==> config.mk <==
export PLATFORM = ihp-sg13g2
export DESIGN_NAME = alu_dispatch
export DESIGN_NICKNAME = d
export VERILOG_FILES = /design/src/rtl/alu_dispatch.sv
export SDC_FILE = /design/constraint.sdc
export NUM_CORES = 1
export LEC_CHECK = 0
export BUFFER_PORTS_ARGS = -buffer_cell sg13g2_buf_1
export CAP_MARGIN = 30
export CORE_ASPECT_RATIO = 1.25
export CORE_MARGIN = 20
export CORE_UTILIZATION = 35
export CTS_CLUSTER_SIZE = 5
export DETAILED_ROUTE_END_ITERATION = 8
export GPL_TIMING_DRIVEN = 1
export PLACE_DENSITY = 0.64
export SLEW_MARGIN = 15
export SYNTH_ARGS = -nofsm -noshare
export SYNTH_HDL_FRONTEND = slang
export SYNTH_SLANG_ARGS = --single-unit
==> constraint.sdc <==
create_clock -name clk_i -period 1.6 [get_ports clk_i]
set_input_delay 0.16 -clock clk_i [delete_from_list [all_inputs] [get_ports clk_i]]
set_output_delay 0.16 -clock clk_i [all_outputs]
set_load 0.01 [all_outputs]
==> src/rtl/alu_dispatch.sv <==
// Queues ALU requests, reads operands from a local register file, drives the ALU and writes back.
// Define ALU_DISPATCH_ILLEGAL_CHECK_EN to drop unsupported command codes with an illegal_o pulse.
module alu_dispatch #(
    parameter int unsigned IDX_W      = 3,
    parameter int unsigned FIFO_DEPTH = 4
) (
    input  logic             clk_i,
    input  logic             rst_ni,
    input  logic             req_valid_i,
    output logic             req_ready_o,
    input  logic [7:0]       req_cmd_i,
    input  logic [IDX_W-1:0] req_rs1_i,
    input  logic [IDX_W-1:0] req_rs2_i,
    input  logic [IDX_W-1:0] req_rd_i,
    input  logic             ld_valid_i,
    input  logic [IDX_W-1:0] ld_addr_i,
    input  logic [31:0]      ld_data_i,
    output logic [7:0]       alu_cmd_o,
    output logic [31:0]      alu_rs1_data_o,
    output logic [31:0]      alu_rs2_data_o,
    input  logic [31:0]      alu_rd_data_i,
    input  logic             alu_zero_i,
    output logic             wb_valid_o,
    output logic [IDX_W-1:0] wb_rd_o,
    output logic [31:0]      wb_data_o,
    output logic             wb_zero_o,
    output logic             illegal_o,
    output logic             busy_o
);

    localparam int unsigned PtrW    = (FIFO_DEPTH > 1) ? $clog2(FIFO_DEPTH) : 1;
    localparam int unsigned CntW    = $clog2(FIFO_DEPTH + 1);
    localparam int unsigned NumRegs = 2 ** IDX_W;

    typedef struct packed {
        logic [7:0]       cmd;
        logic [IDX_W-1:0] rs1;
        logic [IDX_W-1:0] rs2;
        logic [IDX_W-1:0] rd;
    } req_t;

    typedef enum logic [1:0] {StIdle, StIssue, StWb} state_e;

    state_e           state_q, state_d;
    req_t             fifo_q [FIFO_DEPTH];
    logic [PtrW-1:0]  wr_ptr_q, rd_ptr_q;
    logic [CntW-1:0]  count_q, count_d;
    logic             rdy_q;
    logic [31:0]      rf_q [NumRegs];
    logic [7:0]       cmd_q;
    logic [IDX_W-1:0] rd_q, wb_rd_q;
    logic [31:0]      op1_q, op2_q, wb_data_q;
    logic             wb_zero_q;

    req_t        head;
    logic        fifo_empty, fifo_full, push, pop, head_legal;
    logic [31:0] op1_d, op2_d;

`ifdef ALU_DISPATCH_ILLEGAL_CHECK_EN
    logic illegal_q;

    function automatic logic cmd_legal(input logic [7:0] c);
        case (c)
            8'd1, 8'd2, 8'd3, 8'd74, 8'd75, 8'd76, 8'd79, 8'd80, 8'd85, 8'd86, 8'd87: return 1'b1;
            default: return 1'b0;
        endcase
    endfunction

    assign head_legal = cmd_legal(head.cmd);
    assign illegal_o  = illegal_q;

    always_ff @(posedge clk_i or negedge rst_ni) begin
        if (!rst_ni) begin
            illegal_q <= 1'b0;
        end else begin
            illegal_q <= pop && !head_legal;
        end
    end
`else
    assign head_legal = 1'b1;
    assign illegal_o  = 1'b0;
`endif

    assign head        = fifo_q[rd_ptr_q];
    assign fifo_empty  = (count_q == '0);
    assign fifo_full   = (count_q == CntW'(FIFO_DEPTH));
    assign req_ready_o = rdy_q && !fifo_full;
    assign push        = req_valid_i && req_ready_o;
    assign pop         = ((state_q == StIdle) || (state_q == StWb)) && !fifo_empty;

    // Read-after-write bypass: the writeback lands in rf_q on the same edge as this pop.
    assign op1_d = ((state_q == StWb) && (head.rs1 == wb_rd_q)) ? wb_data_q : rf_q[head.rs1];
    assign op2_d = ((state_q == StWb) && (head.rs2 == wb_rd_q)) ? wb_data_q : rf_q[head.rs2];

    always_comb begin
        state_d = state_q;
        case (state_q)
            StIdle, StWb: begin
                if (pop && head_legal) begin
                    state_d = StIssue;
                end else begin
                    state_d = StIdle;
                end
            end
            StIssue: state_d = StWb;
            default: state_d = StIdle;
        endcase
    end

    always_comb begin
        count_d = count_q;
        if (push && !pop) begin
            count_d = count_q + CntW'(1);
        end else if (!push && pop) begin
            count_d = count_q - CntW'(1);
        end
    end

    always_ff @(posedge clk_i or negedge rst_ni) begin
        if (!rst_ni) begin
            state_q  <= StIdle;
            wr_ptr_q <= '0;
            rd_ptr_q <= '0;
            count_q  <= '0;
            rdy_q    <= 1'b0;
        end else begin
            state_q <= state_d;
            count_q <= count_d;
            rdy_q   <= 1'b1;
            if (push) begin
                wr_ptr_q <= wr_ptr_q + PtrW'(1);
            end
            if (pop) begin
                rd_ptr_q <= rd_ptr_q + PtrW'(1);
            end
        end
    end

    // Queue storage needs no reset; count_q alone defines which entries are live.
    always_ff @(posedge clk_i) begin
        if (push) begin
            fifo_q[wr_ptr_q] <= '{cmd: req_cmd_i, rs1: req_rs1_i, rs2: req_rs2_i, rd: req_rd_i};
        end
    end

    always_ff @(posedge clk_i or negedge rst_ni) begin
        if (!rst_ni) begin
            cmd_q     <= '0;
            rd_q      <= '0;
            op1_q     <= '0;
            op2_q     <= '0;
            wb_rd_q   <= '0;
            wb_data_q <= '0;
            wb_zero_q <= 1'b0;
        end else begin
            if (pop && head_legal) begin
                cmd_q <= head.cmd;
                rd_q  <= head.rd;
                op1_q <= op1_d;
                op2_q <= op2_d;
            end
            if (state_q == StIssue) begin
                wb_rd_q   <= rd_q;
                wb_data_q <= alu_rd_data_i;
                wb_zero_q <= alu_zero_i;
            end
        end
    end

    // Writeback is applied after the preload so it wins on an index collision.
    always_ff @(posedge clk_i or negedge rst_ni) begin
        if (!rst_ni) begin
            for (int i = 0; i < int'(NumRegs); i++) begin
                rf_q[i] <= '0;
            end
        end else begin
            if (ld_valid_i) begin
                rf_q[ld_addr_i] <= ld_data_i;
            end
            if (state_q == StWb) begin
                rf_q[wb_rd_q] <= wb_data_q;
            end
        end
    end

    assign alu_cmd_o      = (state_q == StIssue) ? cmd_q : '0;
    assign alu_rs1_data_o = (state_q == StIssue) ? op1_q : '0;
    assign alu_rs2_data_o = (state_q == StIssue) ? op2_q : '0;
    assign wb_valid_o     = (state_q == StWb);
    assign wb_rd_o        = wb_rd_q;
    assign wb_data_o      = wb_data_q;
    assign wb_zero_o      = wb_zero_q;
    assign busy_o         = !fifo_empty || (state_q != StIdle);

endmodule

==> metrics.csv, run 1 <==
stage,metric,value,unit
run_status,outcome,"complete, but fails checks",
run_status,violations,fanout limit,
critical_path,cp.required,1.81,ns
die,die_h,445,um
global_routing,grt_max_degree,17,
timing,hold_viol_final,0,
job,drv_cap,0,
drt,dr_total_vias,20518,
die,die_area,162000,um2
drt,drt_first_pass_iters,5,
timing,finalClockSkew,0.0222,ns
synth,synthDistinctLibCells,33,
timing,period_share,96.7,%
finish,antenna_cells,0,
synth,ys.flop_type,dfrbpq_1,
global_routing,grt_overflow,0,
cts,clkSlewWorstSetupHoldPaths,0.02,ns
critical_path,cp_max_fo,7,
global_routing,metal2_usage,22.1,%
synth,synth_common_cells,"dfrbpq_1, o21ai_1, nand2_1, a21oi_1, mux2_1",
finish,fillers,7628,
timing,tightest_slew,0.370,ns
drt,via_per_inst,6.68,
placement,dp_hpwl,84.8,mm
cts,cts_inserted_buffers,106,
min_path,worstHoldPathCells,2,
synth,synthTopCellsByArea,"dfrbpq_1, mux4_1, o21ai_1",
synth,ys.warnings.count,1,
pwr,power.density,1210,nW/um2
finish,num-nets-final,3157,
die,start_util,35.4,%
finish,final_core_utilization,42.5,%
timing,tns,0,ns
global_routing,grt_pass1_wl,160,mm
timing,setup_ws,0.0529,ns
die,core_area,130000,um2
min_path,hp-class,input port to register,
cts,cts_root_buf,buf_16,
drt,post_drt_wl_per_cell,35.8,um
placement,placed_area,49200,um2
critical_path,rr_endpoint,op1_q[2],
global_routing,grt_use_metal4,0.0419,%
pwr,irDropWorstVdd,21.9,mV
placement,pre_cts_ws,0.00404,ns
placement,placed_cells,2915,
cts,cts_tree,done,
placement,gp_congestion,0.499,
die,die_w,364,um
global_routing,metal3_usage,13.6,%
min_path,holdPathEnd,fifo_q[0][15],
cts,htree_levels,4,
timing,setup_viol,0,
synth,syn_area_per_cell,18.5,um2
min_path,hp-start,req_cmd_i[6],
drt,wl,110,mm
critical_path,cp-start-kind,register,
global_routing,antenna_found_initial,2,
synth,ys_seq_elements,445,
finish,syn_to_final_growth,20.0,%
critical_path,critPathKind,register to register,
drt,drtIter0Drc,1083,
cts,cts_sinks,445,
critical_path,rr_worst_depth,8,
synth,netlist_instances,2484,
synth,yosysSeqAreaShare,47.5,%
critical_path,cp-end-kind,register,
finish,post_route_cells_drive_above_1_share,9.11,%
synth,synth_area,45900,um2
cts,clk_path_buf_depth,3,
pwr,p_total,66.4,mW
pwr,power.leakage,5070,nW
synth,yosysMostFrequentCell,dfrbpq_1,
timing,slew_viol_final,0,
die,ios,201,
drt,antenna_left,0,
finish,fin_cells,3073,
critical_path,r2r_slack,0.05,ns
synth,yosys.area.top_type,dfrbpq_1,
synth,synth_top_area_share,47.5,%
timing,drv_fanout,1,
drt,route.detailed.drc,0,
timing,finalCriticalPeriod,1.55,ns
die,taps,0,
cts,clkLatencyLatePin,0.35,ns
global_routing,grt_busiest_layer,Metal2,
timing,relSlewSlack,85.3,%
critical_path,worstReg2RegStart,rd_ptr_q[0],
global_routing,grt_pass1_vias,20457,
timing,fmax,646,MHz
die,rows,106,
placement,io_buffers,199,
finish,final_area,55100,um2
timing,hold_slack,0.0655,ns
critical_path,arrival,1.76,ns
global_routing,grt_usage,8.72,%
[cell usage in the layout (no fill, tap or decap)]
| cell | n |
|---|---|
| buf_2 | 92 |
| tiehi | 69 |
| a21oi_2 | 1 |
| nand2_1 | 328 |
| o21ai_1 | 387 |
| nor3_2 | 1 |
| and2_1 | 170 |
| a221oi_1 | 1 |
| buf_1 | 491 |
| buf_4 | 18 |
| nor2b_1 | 160 |
| a21oi_1 | 256 |
| nand3b_1 | 1 |
| inv_4 | 1 |
| buf_8 | 48 |
| inv_1 | 3 |
| nor3_1 | 7 |
| nand3_1 | 2 |
| or2_1 | 4 |
| xnor2_1 | 11 |
| nor2_1 | 75 |
| tielo | 1 |
| nand4_1 | 3 |
| dfrbpq_1 | 444 |
| nand2_2 | 1 |
| buf_16 | 114 |
| xor2_1 | 1 |
| and4_1 | 3 |
| nor2b_2 | 1 |
| inv_2 | 1 |
| dfrbpq_2 | 1 |
| mux2_1 | 179 |
| dlygate4sd3_1 | 45 |
| mux4_1 | 145 |
| nor4_1 | 1 |
| nor2_2 | 1 |
| nand2b_1 | 6 |
[kinds of logic after synthesis]
| family | share of synthesized area (%) |
|---|---|
| AND/OR/NAND/NOR | 13.6 |
| multiplexers | 19.1 |
| AO/OA/AOI/OAI | 12.8 |
| XOR/XNOR | 0.380 |
| buffers and inverters | 6.62 |
| other | 0.0316 |
| flip-flops | 47.5 |
[registers in the layout, indices dropped and copies added, names as in the netlist]
register	count
rdy_q	1
fifo_q	68
rd_ptr_q	2
op2_q	32
op1_q	32
wb_zero_o	1
wb_data_o	32
wr_ptr_q	2
wb_rd_o	3
cmd_q	8
count_q	3
state_q	2
rd_q	3
rf_q	256
[timing repair]
action / CTS / global route
setup endpoints to repair: 52 / 75
hold buffers: 45 / 0
endpoints found under the hold margin: 70 / 0
gates resized for setup: 4 / 17
pin swaps: 1 / 1
setup buffers: 0 / 1
[where the power goes]
part	internal (mW)	switching (mW)	total (mW)
Sequential	22.7	2.81	25.5
Clock	10.2	4.18	14.4
Combinational	15.3	11.1	26.5
Total	48.3	18.1	66.4
[layer usage]
| metal | up-vias | wire [um] |
|---|---|---|
| Metal1 | 10272 | - |
| Metal2 | 9671 | 58400 |
| Metal4 | 6 | 4080 |
| Metal3 | 569 | 47400 |
| Metal5 | - | 57 |
[cell type report]
class	count	area [um2]	area share, %
Tie cell	70	508	0.922
Timing Repair Buffer	695	6570	11.9
Clock buffer	113	5130	9.30
Multi-Input combinational cell	1745	21100	38.2
Inverter	5	34.5	0.0626
Sequential cell	445	21800	39.6
[how the worst max path moves through the flow]
| stage | start | endpoint | slack [ns] | cells after the start |
|---|---|---|---|---|
| 3_5_place_dp | rd_ptr_q[0] | op1_q[7] | 0.004 | 8 |
| 2_1_floorplan | rd_ptr_q[0] | op2_q[0] | 0.26 | 9 |
| 3_3_place_gp | rd_ptr_q[0] | op1_q[20] | 0.03 | 8 |
| 6_report | rd_ptr_q[0] | op1_q[2] | 0.05 | 8 |
| 5_1_grt | rd_ptr_q[0] | op1_q[18] | -0.002 | 9 |
| 4_1_cts | state_q[0] | alu_rs1_data_o[22] | 0.0007 | 6 |
[critical path, cell delays in order, from the launching register on]
cell and delay (ns):
dfrbpq_1 0.18, buf_8 0.10, mux4_1 0.28, buf_8 0.13, buf_1 0.16, mux4_1 0.26, mux2_1 0.12, nor2_1 0.11
o21ai_1 0.09
Power figures use the tool's default switching activity.
==> run 2: changes to the inputs <==
Settings changed: ABC_AREA from default to 1.
==> metrics.csv, run 2 <==
stage,metric,value,unit,change
cts,clkLatencyLatePin,0.37,ns,was 0.35 ns
timing,tightest_slew,0.496,ns,was 0.370 ns
die,die_w,378,um,was 364 um
finish,top_regs,"rf_q x256, fifo_q x68",,unchanged
die,ios,201,,unchanged
critical_path,cpPeakStageDelay,0.19,ns,was 0.28 ns
timing,finalClockSkew,0.0461,ns,was 0.0222 ns
critical_path,cp-end-kind,register,,unchanged
global_routing,grt_pass1_vias,26857,,was 20457
finish,multi_input_area,21700,um2,was 21100 um2
cts,htree_levels,4,,unchanged
global_routing,grt_pass1_wl,216,mm,was 160 mm
drt,detail_route.wirelength.metal2,72.4,mm,was 58.4 mm
die,die_h,463,um,was 445 um
global_routing,metal2_usage,26.8,%,was 22.1%
critical_path,cp_max_fo,8,,was 7
timing,setup_ws,-0.0118,ns,was 0.0529 ns
drt,wl_metal3,64.0,mm,was 47.4 mm
synth,synth_top_area_share,43.5,%,was 47.5%
synth,yosysSeqAreaShare,43.5,%,was 47.5%
drt,wl,150,mm,was 110 mm
cts,cts_tree,done,,unchanged
finish,post_route_cells_drive_above_1_share,14.5,%,was 9.11%
timing,rsz0062_at_grt,true,,
finish,regMostFlops,rf_q,,unchanged
critical_path,cp-start-kind,register,,unchanged
synth,ys.flop_type,dfrbpq_1,,unchanged
finish,fillers,8702,,was 7628
cts,cts_root_buf,buf_16,,unchanged
synth,syn_area_per_cell,14.2,um2,was 18.5 um2
synth,synthDistinctLibCells,29,,was 33
timing,setup_viol,3,,was 0
critical_path,cp.required,1.83,ns,was 1.81 ns
placement,dp_hpwl,117,mm,was 84.8 mm
timing,drv_fanout,1,,unchanged
placement,placed_cells,4135,,was 2915
pwr,irDropWorstVdd,89.0,mV,was 21.9 mV
finish,layout_common_cells,"nand3_1, buf_1, nand2_1",,"was buf_1, dfrbpq_1, o21ai_1"
synth,netlist_instances,3532,,was 2484
die,rows,111,,was 106
synth,yosysMostFrequentCell,nand3_1,,was dfrbpq_1
finish,antenna_cells,0,,unchanged
finish,syn_to_final_growth,21.6,%,was 20.0%
drt,route.detailed.drc,0,,unchanged
placement,pre_cts_ws,-0.342,ns,was 0.00404 ns
placement,io_buffers,199,,unchanged
drt,drt_first_pass_iters,5,,unchanged
drt,antenna_left,0,,unchanged
synth,yosys.area.top_type,dfrbpq_1,,unchanged
synth,synth_common_cells,"nand3_1, dfrbpq_1, nand2_1, o21ai_1, inv_1",,"was dfrbpq_1, o21ai_1, nand2_1, a21oi_1, mux2_1"
drt,dr_total_vias,28345,,was 20518
global_routing,grt_usage,10.9,%,was 8.72%
timing,slew_viol_final,0,,unchanged
run_status,violations,"fanout limit, setup timing",,was fanout limit
die,start_util,35.3,%,was 35.4%
global_routing,grt_use_metal4,1.15,%,was 0.0419%
pwr,power.leakage,5470,nW,was 5070 nW
synth,ys.warnings.count,1,,unchanged
critical_path,crit_chain,buf_8 > inv_16 > buf_8 > nand2_1 > nand3_1 > nand2_2 > xnor2_1 > nor2_1 > nand2b_1 > buf_4 > buf_8 > nand3_1 > a21oi_1,,was buf_8 > mux4_1 > buf_8 > buf_1 > mux4_1 > mux2_1 > nor2_1 > o21ai_1
synth,synth_area,50100,um2,was 45900 um2
min_path,hp-class,input port to register,,unchanged
pwr,power.density,1160,nW/um2,was 1210 nW/um2
placement,gp_congestion,0.530,,was 0.499
cts,cts_inserted_buffers,106,,unchanged
global_routing,grt_max_degree,17,,unchanged
global_routing,antenna_found_initial,0,,was 2
timing,tns,-0.0220,ns,was 0 ns
cts,clkSlewWorstSetupHoldPaths,0.02,ns,about the same
run_status,outcome,"complete, but fails checks",,unchanged
timing,hold_viol_final,0,,unchanged
timing,relSlewSlack,80.2,%,was 85.3%
global_routing,metal3_usage,16.7,%,was 13.6%
finish,fin_cells,4296,,was 3073
timing,finalCriticalPeriod,1.61,ns,was 1.55 ns
cts,clk_path_buf_depth,3,,unchanged
job,drv_cap,0,,unchanged
critical_path,cp_slowest_cell,dfrbpq_2,,was mux4_1
drt,via_per_inst,6.60,,was 6.68
drt,drtIter0Drc,2452,,was 1083
drt,wl_metal4,13.4,mm,was 4.08 mm
synth,synthTopCellsByArea,"dfrbpq_1, nand3_1, o21ai_1",,"was dfrbpq_1, mux4_1, o21ai_1"
die,taps,0,,unchanged
die,core_area,142000,um2,was 130000 um2
synth,ys_seq_elements,445,,unchanged
cts,cts_sinks,445,,unchanged
critical_path,crit_top_cell,buf_8,,
timing,period_share,101,%,was 96.7%
critical_path,critPathKind,register to register,,unchanged
global_routing,grt_busiest_layer,Metal2,,unchanged
die,die_area,175000,um2,was 162000 um2
timing,fmax,620,MHz,was 646 MHz
finish,largest_reg_flops,256,,unchanged
drt,post_drt_wl_per_cell,35.0,um,was 35.8 um
finish,seq_area,21800,um2,about the same
critical_path,arrival,1.85,ns,was 1.76 ns
finish,layout_commonest_cell,nand3_1,,was buf_1
finish,num-nets-final,4380,,was 3157
global_routing,grt_overflow,0,,unchanged
## run 2: changes by cell type after synthesis, moves of 31 or more
cell | before | now
mux4_1 | 145 | 0
nor2b_1 | 161 | 67
a21oi_2 | 1 | 110
buf_4 | 37 | 76
mux2_1 | 179 | 37
nand3_1 | 2 | 663
nand2_1 | 328 | 445
buf_8 | 27 | 58
inv_1 | 3 | 341
and2_1 | 170 | 0
nor3_1 | 7 | 256
## run 2: worst paths after layout
kind | from | endpoint | slack (ns) | cells after the start
max in group asynchronous | rst_ni | rf_q[209] | 0.74 | 4
min reg2reg | fifo_q[2][2] | fifo_q[2][2] | 0.29 | 2
min in group asynchronous | rst_ni | rf_q[170] | 0.50 | 2
min | alu_rd_data_i[12] | wb_data_o[12] | 0.05 | 2
max | rd_ptr_q[0] | op2_q[0] | -0.01 | 13
max reg2reg | rd_ptr_q[0] | op2_q[0] | -0.01 | 13
## run 2: cell type report
cell class	instances	share of cell area (%)
Inverter	351	3.26
Timing Repair Buffer	941	16.2
Tie cell	70	0.834
Multi-Input combinational cell	2376	35.5
Clock buffer	113	8.41
Sequential cell	445	35.8
## run 2: logic make-up after synthesis
| group | Yosys count | share of synthesized area, % |
|---|---|---|
| buf+inv | 709 | 13.3 |
| xor+xnor | 12 | 0.348 |
| mux | 37 | 1.34 |
| other cells | 2 | 0.0290 |
| compound gates | 774 | 15.2 |
| simple gates | 1553 | 26.2 |
| flops | 445 | 43.5 |
## run 2: metrics by stage
| step | total power, mW | util (%) | instance area [um2] | hold WS [ns] |
|---|---|---|---|---|
| 5_1_grt | 74.6 | 43.0 | 60900 | 0.00238 |
| 6_report | 70.9 | 43.0 | 60900 | 0.0502 |
| 3_3_place_gp | 54.9 | 38.6 | 54800 | 0.266 |
| 2_1_floorplan | 44.2 | - | 50600 | 0.257 |
| 4_1_cts | 70.1 | 42.8 | 60600 | 0.00614 |
| 3_5_place_dp | 55.3 | 38.7 | 54800 | 0.274 |
## run 2: critical path, delay by kind of cell, from the launching register on
family                 cells  cell delay [ns]
AO/OA/AOI/OAI              1             0.10
XOR/XNOR                   1             0.12
buffers and inverters      5             0.49
flip-flops                 1             0.19
AND/OR/NAND/NOR            6             0.59
## run 2: power by group
| part | internal (mW) | total [mW] | switching [mW] |
|---|---|---|---|
| Sequential | 22.6 | 24.3 | 1.73 |
| Clock | 10.2 | 14.5 | 4.28 |
| Combinational | 12.6 | 32.1 | 19.5 |
| Total | 45.4 | 70.9 | 25.5 |
## run 2: metal layers
layer / share of wire, % / up-vias
Metal5: 0.29 / -
Metal4: 8.9 / 55
Metal3: 43 / 1480
Metal2: 48 / 13149
Metal1: - / 13661
## run 2: repair_timing
| action | CTS | global route |
|---|---|---|
| hold buffers | 36 | 0 |
| setup buffers | 1 | 12 |
| setup endpoints to repair | 105 | 105 |
| gates resized for setup | 22 | 54 |
| endpoints found under the hold margin | 42 | 0 |
| pin swaps | 4 | 6 |
